--- src/rtl/mod_pipe_chain.sv ---
// mod_pipe_chain
//   Chain of STAGES identical WIDTH-bit processing stages with valid/ready
//   flow control. Each beat carries a 2-bit mode that travels with its data
//   and selects the per-stage operation:
//   00 pass, 01 wrapping +1, 10 invert, 11 saturating +1.
//
// Ports
//   clk      rising-edge clock
//   rst_x    asynchronous active-low reset; clears all stage state
//   i_flush  synchronous flush; empties every stage, blocks upstream
//   i_valid  upstream beat valid
//   o_ready  block accepts a beat this cycle
//   i_data   upstream data
//   i_mode   per-beat operation
//   o_valid  output beat valid (last stage occupied)
//   i_ready  downstream accepts
//   o_data   last stage data register
//   o_count  registered number of occupied stages, 0..STAGES
module mod_pipe_chain #(
  parameter int WIDTH  = 8,
  parameter int STAGES = 2,
  parameter int CW     = $clog2(STAGES + 1)
) (
  input  logic             clk,
  input  logic             rst_x,
  input  logic             i_flush,
  input  logic             i_valid,
  output logic             o_ready,
  input  logic [WIDTH-1:0] i_data,
  input  logic [1:0]       i_mode,
  output logic             o_valid,
  input  logic             i_ready,
  output logic [WIDTH-1:0] o_data,
  output logic [CW-1:0]    o_count
);

  typedef enum logic [1:0] {
    MODE_PASS = 2'b00,
    MODE_WINC = 2'b01,
    MODE_INV  = 2'b10,
    MODE_SINC = 2'b11
  } mode_e;

  logic [STAGES-1:0] v;
  logic [WIDTH-1:0]  d [STAGES];
  logic [1:0]        m [STAGES];

  logic [STAGES:0]   rdy;
  logic [STAGES-1:0] take;
  logic [STAGES-1:0] v_nxt;
  logic [CW-1:0]     cnt_nxt;
  logic [WIDTH-1:0]  src_d [STAGES];
  logic [1:0]        src_m [STAGES];

  function automatic logic [WIDTH-1:0] stage_op(input logic [1:0] md,
                                                input logic [WIDTH-1:0] s);
    logic [WIDTH-1:0] r;
    case (mode_e'(md))
      MODE_PASS: r = s;
      MODE_WINC: r = s + 1'b1;
      MODE_INV:  r = ~s;
      MODE_SINC: r = (s == '1) ? s : s + 1'b1;
      default:   r = s;
    endcase
    return r;
  endfunction

  // Stage ready chain. rdy[k] = !v[k] | rdy[k+1] is unrolled from the output
  // end with a running accumulator so the vector is never read while built.
  always_comb begin
    logic acc;
    acc         = i_ready;
    rdy         = '0;
    rdy[STAGES] = i_ready;
    for (int unsigned k = 0; k < STAGES; k++) begin
      acc                 = acc | ~v[STAGES-1-k];
      rdy[STAGES-1-k]     = acc;
    end
  end

  assign o_ready = rdy[0] & ~i_flush;
  assign o_valid = v[STAGES-1];
  assign o_data  = d[STAGES-1];

  always_comb begin
    take     = '0;
    take[0]  = i_valid & o_ready;
    src_d[0] = i_data;
    src_m[0] = i_mode;
    for (int unsigned k = 1; k < STAGES; k++) begin
      take[k]  = v[k-1] & rdy[k];
      src_d[k] = d[k-1];
      src_m[k] = m[k-1];
    end
  end

  // A stage drains when its beat moves on (v & rdy[k+1]); a simultaneous
  // fill keeps it occupied. Flush overrides everything.
  always_comb begin
    v_nxt   = '0;
    cnt_nxt = '0;
    if (!i_flush) begin
      for (int unsigned k = 0; k < STAGES; k++) begin
        v_nxt[k] = take[k] | (v[k] & ~rdy[k+1]);
      end
    end
    for (int unsigned k = 0; k < STAGES; k++) begin
      cnt_nxt = cnt_nxt + CW'(v_nxt[k]);
    end
  end

  always_ff @(posedge clk or negedge rst_x) begin
    if (!rst_x) begin
      v       <= '0;
      o_count <= '0;
      for (int unsigned k = 0; k < STAGES; k++) begin
        d[k] <= '0;
        m[k] <= '0;
      end
    end else begin
      v       <= v_nxt;
      o_count <= cnt_nxt;
      for (int unsigned k = 0; k < STAGES; k++) begin
        if (take[k]) begin
          d[k] <= stage_op(src_m[k], src_d[k]);
          m[k] <= src_m[k];
        end
      end
    end
  end

endmodule

--- config.mk ---
export PLATFORM = ihp-sg13g2
export DESIGN_NAME = mod_pipe_chain
export DESIGN_NICKNAME = d
export VERILOG_FILES = /design/src/rtl/mod_pipe_chain.sv
export SDC_FILE = /design/constraint.sdc
export NUM_CORES = 1
export LEC_CHECK = 0
export BUFFER_PORTS_ARGS = -buffer_cell sg13g2_buf_2
export CAP_MARGIN = 20
export CORE_MARGIN = 25
export CORE_UTILIZATION = 55
export DETAILED_ROUTE_END_ITERATION = 8
export PLACE_DENSITY = 0.85
export SYNTH_ARGS = -nofsm -noshare
export SYNTH_HDL_FRONTEND = slang
export SYNTH_SLANG_ARGS = --single-unit
--- constraint.sdc ---
create_clock -name clk -period 1.1 [get_ports clk]
set_input_delay 0.22 -clock clk [delete_from_list [all_inputs] [get_ports clk]]
set_output_delay 0.22 -clock clk [all_outputs]
set_load 0.01 [all_outputs]
======== Yosys cells after proc, flatten, opt, wreduce, memory -nomap -nowiden ========
Cells that the tools add are included.
storage, ports and cells
  register bits ........................... 22
  bits of input ports ..................... 15
  output and inout port bits .............. 12
  word-level logic and storage cells ...... 39
operators by class
  $add $sub $neg .......................... 3
  eq/ne operators ......................... 8
  muxes and demuxes ....................... 5
  bitwise logic cells ..................... 16
  reductions and logical operators ........ 2
operator list
  operator                                                               count
  8-bit one-hot mux with 4 select lines                                  2
  8-bit by 1-bit adder with 8-bit output, second input constant          2
  8-bit equality test, second input constant                             2
  8-bit two-way mux                                                      2
  8-bit NOT                                                              2
  2-bit equality test, second input constant                             4
  1-bit AND                                                              5
  1-bit NOT                                                              5
  2-bit by 1-bit equality test with 1-bit output, second input constant  2
  2-bit logical NOT                                                      2
  1-bit OR                                                               4
  1-bit by 1-bit adder with 2-bit output                                 1
  2-bit two-way mux                                                      1

======== Longest topological paths before layout ========
Gate-level depths: netlist of the first run.
  depth in word-level cells ............... 8
  depth in mapped cells ................... 5
  mapped depth without buffers ............ 4

======== Least setup slack after synthesis of the first run ========
No wires, ideal clock.
  kind .................................... register to register
  from .................................... register d[10] in the netlist's numbering
  to ...................................... register d, in the netlist o_data[0]
  setup time .............................. 127 ps
  arrival time ............................ 771 ps
  required time ........................... 973 ps
  path slack .............................. 201 ps
  cell stages (with the launch flop) ...... 5
  buffers on the path ..................... 0
  period minus slack after synthesis ...... 899 ps
  cells stage by stage .................... dfrbpq_1 > nand3_1 > or4_1 > nor2b_2 > a22oi_1
between the ends
  cells in the longest elaborated chain, start to end .. 3
RTL lines
  element                                RTL line  text
  start, declared                        45        logic [WIDTH-1:0] d [STAGES];
  start signal, assigned by index        125       d[k] <= stage_op(src_m[k], src_d[k]);
  8-bit equality test                    62        MODE_SINC: r = (s == '1) ? s : s + 1'b1;
  8-bit two-way mux                      62
  8-bit one-hot mux with 4 select lines  58        case (mode_e'(md))
Every way passes these cells.
A chain may end at the register's enable or synchronous reset.

======== Final worst setup path of the first run ========
  from .................................... register d[10] in the netlist's numbering
  to ...................................... register d, in the netlist o_data[6]
between the ends
  cells in the longest elaborated chain, start to end .. 3
  elaborated cells between the ends (all ways) .. 4
  classes of those cells .................. add/sub (1); eq/ne (1); mux (2)
RTL lines
  element                                                                               RTL line
  8-bit by 1-bit adder with 8-bit output / 8-bit equality test (equally long branches)  60, 62
  8-bit two-way mux                                                                     62
  8-bit one-hot mux with 4 select lines *                                               58
Mark *: on every way between the ends. The rest lies on a longest branch, timed or not.

==> out/qor.txt, run 1 <==
Run status: complete, no violations
IO Port Bufs: 26
Leading cell type in the layout, fill and taps excluded: buf_2
Maximum number of pins on one net before global-route repair: 9
Area occupied by multi-input gates: 1100 um^2
Launch instance of the worst register-to-register path: d[10]
Slew @ Worst Pin: 0.247 ns
Largest cells by area after synthesis: dfrbpq_1 (46%), xnor2_1 (9.3%), a22oi_1 (6.0%), o21ai_1 (5.8%), inv_1 (3.9%)
Combined area of all synthesized cells: 2350 um^2
Most frequent cells in the layout: buf_2 (32), dfrbpq_1 (22), inv_1 (19)
Fraction of the core area covered by cells at the end of the flow: 67.2%
Clock tree root buffer cell: buf_2
Worst EP required: 1.18 ns
Final-layout fill cell count: 200
Layout Area Growth over Synthesis: 12.0%
Final wirelength: 3980 um
GRT Util Overall: 4.23%
Clock buffers created by TritonCTS: 5
Instance count of the mapped netlist: 151
Lkg Pwr: 94.2 nW
H-tree depth: 2
Final Instance Count excl. Fillers: 183
Largest fanout of any net on the critical path: 4
Clock Sinks: 22
Detailed Routing Iterations Pass 1: 4
Fraction of post-synthesis cell area in the top cell type by area: 45.8%
Min-Delay Path Depth: 2
First-pass GRT wire length: 6420 um
Hold worst-path end: o_count[0]
Path category of the worst min-delay check: in -> reg
Dpl hpwl: 3280 um
Die height: 115 um
Tap Count: 0
Final Net Count: 198
Starting utilization of the core area: 60.0%
Final worst clock skew: 0.00102 ns
Antenna violations before repair: 0
Antenna Violating Nets Remaining: 0
IR drop worst, VDD: 6570 uV
Final setup fails: 0
Top flip-flop cell by instance count after synthesis: dfrbpq_1
Tightest slew margin relative to the limit: 90.2%
#FFs+latches synth: 22
Horizontal die dimension: 115 um
Worst setup path category: reg -> reg
CTS Buffer Depth: 2
Power per unit of standard cell area: 765 nW/um^2
Seq/Total Area, Yosys: 45.8%
Fin crit period: 0.984 ns
TritonCTS clock tree: built
Final weighted congestion in routability-driven placement: 0.500
Upper clock frequency limit: 1020 MHz
Critical path startpoint category: register
Synth Area per Inst: 15.6 um^2
Number of unique standard cell types used by synthesis: 29
Flop-to-flop setup slack: 0.12 ns
Clock transition at path regs: 0.06 ns
Yosys Warn Count: 1
Number of vias per cell after detailed routing: 5.81
Setup_tns: 0 ns
Detailed Route Iter0 Violations: 91
Number of cells on the worst reg-to-reg path: 5
Maximum capacitance violations: 0
Number of global-route vias before repair: 1,087
Post-synth top area cell: dfrbpq_1
Post-Syn Nets: 166
Core region area: 3920 um^2
Mean routed wirelength per cell: 21.7 um
Number of placement rows: 16
Unrepaired setup endpoints after global routing: false
Minimum setup slack in the final design: 0.116 ns
Total area of sequential cells: 1080 um^2
Hold Buf Count CTS: 0
Number of max-fanout violations in the final report: 0
Worst setup slack before clock tree synthesis: 0.0420 ns
Number of max-slew violations in the final report: 0
Number of hold-slack violations in the final timing report: 0
Placed standard-cell area: 2570 um^2
Fin crit share: 89.5%
Source-to-sink clock delay at the later pin of the worst-skew pair: 0.19 ns
Worst Hold Launch: i_flush
Number of cells in the design after placement: 175
# diodes: 0
Design Area, Final: 2630 um^2
Data arrival, critical path: 1.06 ns
Grt ovf: 0
Top-Level Pins: 27
Reg-to-reg endpoint: o_data[6]
Vias after detailed routing: 1,064
Share of layout cells above drive strength 1: 19.7%
CP endpoint kind: register
DRC viols: 0
Die Outline Area: 13,300 um^2
## critical path, cell delays in order (launching register included)
cell and delay (ns):
dfrbpq_1 0.23, nand3_1 0.17, buf_1 0.12, o21ai_1 0.10
nand4_1 0.11, mux2_1 0.14
## routing by layer
metal	track usage (%)	vias to the layer above	routed length, um
Metal5	0	-	0
Metal3	6.42	10	1680
Metal4	0	0	58
Metal1	-	591	-
Metal2	11.0	463	2230
## where the power goes
part / internal [mW] / total (mW) / switching (mW)
sequential: 1.26 / 1.33 / 0.0748
combinational: 0.217 / 0.437 / 0.221
clock: 0.0960 / 0.246 / 0.150
total: 1.57 / 2.02 / 0.446
## registers in the layout, indices dropped and copies added, names as in the netlist
register  count
d             8
m             2
o_count       2
o_data        8
v             2
## layout make-up
cell class,count,area share (%)
Inverter,17,3.51
Multi-Input combinational cell,101,41.7
Sequential cell,22,40.9
Timing Repair Buffer,36,11.8
Clock inverter,2,0.413
Clock buffer,5,1.72
## worst max path at each step
stage | start | endpoint | slack (ns) | depth (start not counted)
3_5_place_dp | i_data[3] | d[15] | 0.04 | 5
6_report | d[10] | o_data[6] | 0.12 | 5
5_1_grt | v[1] | o_ready | 0.04 | 3
3_3_place_gp | i_data[4] | d[15] | 0.09 | 5
4_1_cts | d[10] | o_data[7] | 0.08 | 4
2_1_floorplan | d[10] | o_data[0] | 0.20 | 4
## synthesized netlist by cell type (all sizes together) (2+ instances only)
| cell type | instances |
|---|---|
| dfrbpq | 22 |
| inv | 17 |
| o21ai | 15 |
| xnor2 | 15 |
| a22oi | 13 |
| buf | 11 |
| nand3 | 9 |
| nor2 | 9 |
| nand2 | 7 |
| nor2b | 6 |
| mux2 | 5 |
| nand2b | 4 |
| nand4 | 3 |
| nor3 | 3 |
| nand3b | 2 |
| or4 | 2 |
## through the flow
step | power, mW | hold WS [ns]
floorplan | 1.64 | 0.272
global placement | 1.76 | 0.284
detailed placement | 1.79 | 0.291
CTS | 2.03 | 0.179
global route | 2.12 | 0.168
finish | 2.02 | 0.186
## logic make-up after synthesis
group,count (synthesis),synth area share [%]
mux,5,3.86
xor+xnor,16,9.88
compound gates,31,13.3
flops,22,45.8
simple gates,49,19.6
buf+inv,28,7.49
## what timing repair did
item	CTS	global route
setup buffers	0	1
resized for setup	0	0
endpoints found under the setup margin	0	3
No activity file was read; power rests on OpenSTA's default activity.
==> run 2, diff against run 1 <==
Settings changed: CORE_MARGIN 25 to 17, CORE_UTILIZATION 55 to 50, CTS_BUF_LIST set to sg13g2_buf_16, PLACE_DENSITY 0.85 to 0.79.
==> run 2 against run 1 <==
Effect of this change: clock power grew to 3.6 times the previous value; hold slack gained 0.056 ns; count of clock-buffer cells in the layout is the same; first-iteration DRC count shrank 15%; global-route usage grew 1.4 points; sequential share of layout area shrank 2.8 points; wire length shrank 1.8%; design area grew 7.2%; flip-flop and latch count is the same; cell count is the same.
==> out/qor.txt, run 2 (synthesis gave the netlist of run 1 again) <==
Run status: complete, no violations
Antenna violations before repair: 0
Leading cell type in the layout, fill and taps excluded: buf_2
Top-Level Pins: 27
Worst setup slack before clock tree synthesis: 0.00623 ns
Worst path max stage delay: 0.23 ns
DRC viols: 0
TritonCTS clock tree: built
CTS Buffer Depth: 2
Number of max-fanout violations in the final report: 0
Final worst clock skew: 0.000767 ns
Clock Sinks: 22
Final wirelength: 3900 um
Grt ovf: 0
H-tree depth: 2
Unrepaired setup endpoints after global routing: false
Clock transition at path regs: 0.02 ns
Lkg Pwr: 118 nW
Slew @ Worst Pin: 0.246 ns
Fin crit period: 0.967 ns
Core region area: 4380 um^2
Tap Count: 0
Flop-to-flop setup slack: 0.14 ns
Most frequent cells in the layout: buf_2 (28), dfrbpq_1 (22), inv_1 (19)
Number of max-slew violations in the final report: 0
Critical path startpoint category: input port
Clock tree root buffer cell: buf_16
Layout Area Growth over Synthesis: 20.1%
Path category of the worst min-delay check: in -> reg
Slowest cell on the critical path: nand4_1
Final setup fails: 0
Power per unit of standard cell area: 948 nW/um^2
Maximum capacitance violations: 0
Horizontal die dimension: 103 um
Source-to-sink clock delay at the later pin of the worst-skew pair: 0.13 ns
CP endpoint kind: register
CP cell instances: buf_2, nand4_1, or2_1, a221oi_1, mux2_1
Hold Buf Count CTS: 0
Clock buffers created by TritonCTS: 5
Number of vias per cell after detailed routing: 5.89
First-pass GRT wire length: 6550 um
Data arrival, critical path: 0.98 ns
Number of global-route vias before repair: 1,078
Number of placement rows: 17
Die Outline Area: 10,500 um^2
Dpl hpwl: 3240 um
Upper clock frequency limit: 1030 MHz
Largest fanout of any net on the critical path: 4
Antenna Violating Nets Remaining: 0
IO Port Bufs: 26
Final weighted congestion in routability-driven placement: 0.525
IR drop worst, VDD: 11,400 uV
Final Net Count: 198
Share of layout cells above drive strength 1: 20.8%
Minimum setup slack in the final design: 0.133 ns
Worst setup path category: in -> reg
Detailed Routing Iterations Pass 1: 5
Vias after detailed routing: 1,078
Worst EP required: 1.12 ns
Number of hold-slack violations in the final timing report: 0
Starting utilization of the core area: 53.7%
# diodes: 0
Tightest slew margin relative to the limit: 90.2%
GRT Util Overall: 5.59%
Detailed Route Iter0 Violations: 77
Mean routed wirelength per cell: 21.3 um
Maximum number of pins on one net before global-route repair: 9
Fin crit share: 87.9%
Die height: 103 um
Fraction of the core area covered by cells at the end of the flow: 64.5%
Setup_tns: 0 ns
-- run 2: final cells by class --
| cell class | instances | area [um^2] |
|---|---|---|
| Sequential cell | 22 | 1080 |
| Inverter | 17 | 92.5 |
| Timing Repair Buffer | 36 | 319 |
| Fill cell | 222 | 1550 |
| Clock inverter | 2 | 10.9 |
| Multi-Input combinational cell | 101 | 1100 |
| Clock buffer | 5 | 227 |
-- run 2: path summary, 6_finish.rpt --
path                       cells past startpoint       from    endpoint
hold reg to reg                                2  o_data[2]   o_data[2]
setup / recovery                               5  i_data[3]       d[15]
min in group asynchronous                      1      rst_x        v[0]
setup reg to reg                               5      d[10]   o_data[5]
max in group asynchronous                      2      rst_x   o_data[3]
hold / removal                                 2    i_flush  o_count[0]
-- run 2: through the flow --
| step | instance area [um^2] | hold slack (ns) | total power, mW | cells |
|---|---|---|---|---|
| after CTS | 2810 | 0.234 | 2.70 | 182 |
| after global placement | 2570 | 0.286 | 1.76 | 175 |
| final | 2830 | 0.242 | 2.68 | 183 |
| after floorplan | 2350 | 0.272 | 1.64 | 151 |
| after global routing | 2830 | 0.243 | 2.79 | 183 |
| after detailed placement | 2570 | 0.291 | 1.79 | 175 |
-- run 2: critical path, delay by kind of cell --
family / cells / cell delay, ns
buf+inv: 1 / 0.08
compound gates: 1 / 0.16
mux: 1 / 0.13
simple gates: 2 / 0.40
-- run 2: power by group --
| part | switching [mW] | internal [mW] | total (mW) |
|---|---|---|---|
| combinational | 0.221 | 0.221 | 0.442 |
| clock | 0.226 | 0.666 | 0.892 |
| sequential | 0.0777 | 1.27 | 1.35 |
| total | 0.524 | 2.15 | 2.68 |
-- run 2: what timing repair did --
item / 4_1_cts / 5_1_grt
setup buffers: 0 / 1
gates resized for setup: 0 / 0
setup endpoints to repair: 0 / 1
-- run 2: routing by layer --
layer   vias up  GRT usage (%)  share of wire, %  routed length (um)
Metal3       21           7.43                39                1540
Metal2      463           16.1                57                2240
Metal4        0              0               3.3                 128
Metal5        -              0                 0                   0
Metal1      594              -                 -                   -
==> run 3, diff against run 2 <==
Settings changed: BUFFER_PORTS_ARGS -buffer_cell sg13g2_buf_2 to -buffer_cell sg13g2_buf_1.
==> run 3 against run 2 <==
Effect of this change: cell count is 1.6% higher; flip-flop and latch count unchanged; die area unchanged; sequential share of layout area up 0.50 points; global-route usage fell by 0.12 points; largest power group unchanged.
==> out/qor.txt, run 3 (synthesis gave the netlist of run 1 again) <==
Fin crit period: 1.00 ns
Number of cells in the design after placement: 179
Path category of the worst min-delay check: reg -> reg
Share of layout cells above drive strength 1: 4.84%
Source-to-sink clock delay at the later pin of the worst-skew pair: 0.13 ns
Worst Hold Launch: o_data[5]
Largest fanout of any net on the critical path: 5
Cell type group with the largest total delay on the critical path: simple AND/OR/NAND/NOR gates
IO Port Bufs: 26
Maximum number of pins on one net before global-route repair: 9
Launch instance of the worst register-to-register path: d[11]
CTS Buffer Depth: 2
Number of cells on the worst reg-to-reg path: 4
Leading cell type in the layout, fill and taps excluded: buf_1
Data arrival, critical path: 1.00 ns
H-tree depth: 2
Slew @ Worst Pin: 0.236 ns
Layout Area Growth over Synthesis: 18.6%
Area occupied by multi-input gates: 1100 um^2
Total area of sequential cells: 1080 um^2
Vias after detailed routing: 1,122
Final weighted congestion in routability-driven placement: 0.528
Worst-case hold slack: 0.294 ns
Die height: 103 um
TritonCTS clock tree: built
Final-layout fill cell count: 232
DRC viols: 0
Worst setup slack before clock tree synthesis: 0.00853 ns
Slowest cell on the critical path: or4_1
Most frequent cells in the layout: buf_1 (39), dfrbpq_1 (22), inv_1 (19)
Top-Level Pins: 27
Number of max-fanout violations in the final report: 0
Clock buffers created by TritonCTS: 5
Detailed Routing Iterations Pass 1: 4
Wire length on Metal2: 2190 um
Design Area, Final: 2790 um^2
Critical path startpoint category: register
Clock tree root buffer cell: buf_16
IR drop worst, VDD: 11,500 uV
Final wirelength: 3870 um
Minimum setup slack in the final design: 0.0994 ns
Horizontal die dimension: 103 um
Antenna violations before repair: 0
Power per unit of standard cell area: 950 nW/um^2
Unrepaired setup endpoints after global routing: false
CP cell instances: nand3_1, or4_1, nor2b_2, a22oi_1
Metal3 routed WL: 1560 um
Final setup fails: 0
Hold worst-path end: o_data[5]
GRT Util Overall: 5.48%
Number of placement rows: 17
Resized cells post-CTS: 0
First-pass GRT wire length: 6510 um
Fraction of the core area covered by cells at the end of the flow: 63.7%
Number of max-slew violations in the final report: 0
Sum of Metal4 wire segment lengths after detailed routing: 120 um
Final Net Count: 201
Flop-to-flop setup slack: 0.1 ns
Die Outline Area: 10,500 um^2
Worst path max stage delay: 0.26 ns
Placed standard-cell area: 2550 um^2
Grt ovf: 0
Setup_tns: 0 ns
Mean routed wirelength per cell: 20.8 um
CP bufs+invs: 0
Fin crit share: 91.0%
Number of vias per cell after detailed routing: 6.03
Hold Buf Count CTS: 0
CP endpoint kind: register
Worst EP required: 1.10 ns
Number of hold-slack violations in the final timing report: 0
Number of global-route vias before repair: 1,096
Clock Sinks: 22
Reg-to-reg endpoint: o_data[0]
Starting utilization of the core area: 53.7%
Detailed Route Iter0 Violations: 67
Dpl hpwl: 3260 um
# diodes: 0
Clock transition at path regs: 0.02 ns
# Post-CTS Setup Buffers: 0
Worst setup path category: reg -> reg
Tightest slew margin relative to the limit: 90.6%
Core region area: 4380 um^2
Final Instance Count excl. Fillers: 186
Lkg Pwr: 115 nW
Maximum capacitance violations: 0
Upper clock frequency limit: 999 MHz
Run status: complete, no violations
Tot Pwr: 2.65 mW
Final worst clock skew: 0.00152 ns
Antenna Violating Nets Remaining: 0
Min-Delay Path Depth: 2
Tap Count: 0
run 3: worst max path at each step:
stage                     startpoint         to  slack [ns]  depth (start not counted)
after global placement     i_data[4]      d[15]        0.07                          5
after CTS                      d[11]  o_data[0]        0.11                          4
after global routing           d[11]  o_data[0]        0.03                          4
after floorplan                d[10]  o_data[0]        0.20                          4
final                          d[11]  o_data[0]         0.1                          4
after detailed placement   i_data[4]      d[15]       0.009                          5
run 3: layout make-up:
cell class                      instances  share of cell area [%]
Clock buffer                            5                    8.13
Multi-Input combinational cell        101                    39.4
Sequential cell                        22                    38.6
Clock inverter                          2                   0.390
Inverter                               17                    3.32
Timing Repair Buffer                   39                    10.1
run 3: worst register-to-register path: stages (launching register included):
cell and delay, ns:
dfrbpq_1 0.20, nand3_1 0.21, or4_1 0.26, nor2b_2 0.11
a22oi_1 0.09
run 3: routing by layer:
metal	global-route usage (%)	part of all wire [%]	vias to the layer above
Metal1	-	-	601
Metal2	15.3	57	492
Metal3	7.64	40	29
Metal4	0	3.1	0
Metal5	0	0	-
run 3: power breakdown:
| part | switching [mW] | total [mW] | internal (mW) |
|---|---|---|---|
| clock network | 0.230 | 0.896 | 0.666 |
| registers | 0.0782 | 1.35 | 1.27 |
| logic | 0.216 | 0.406 | 0.191 |
| total | 0.524 | 2.65 | 2.12 |
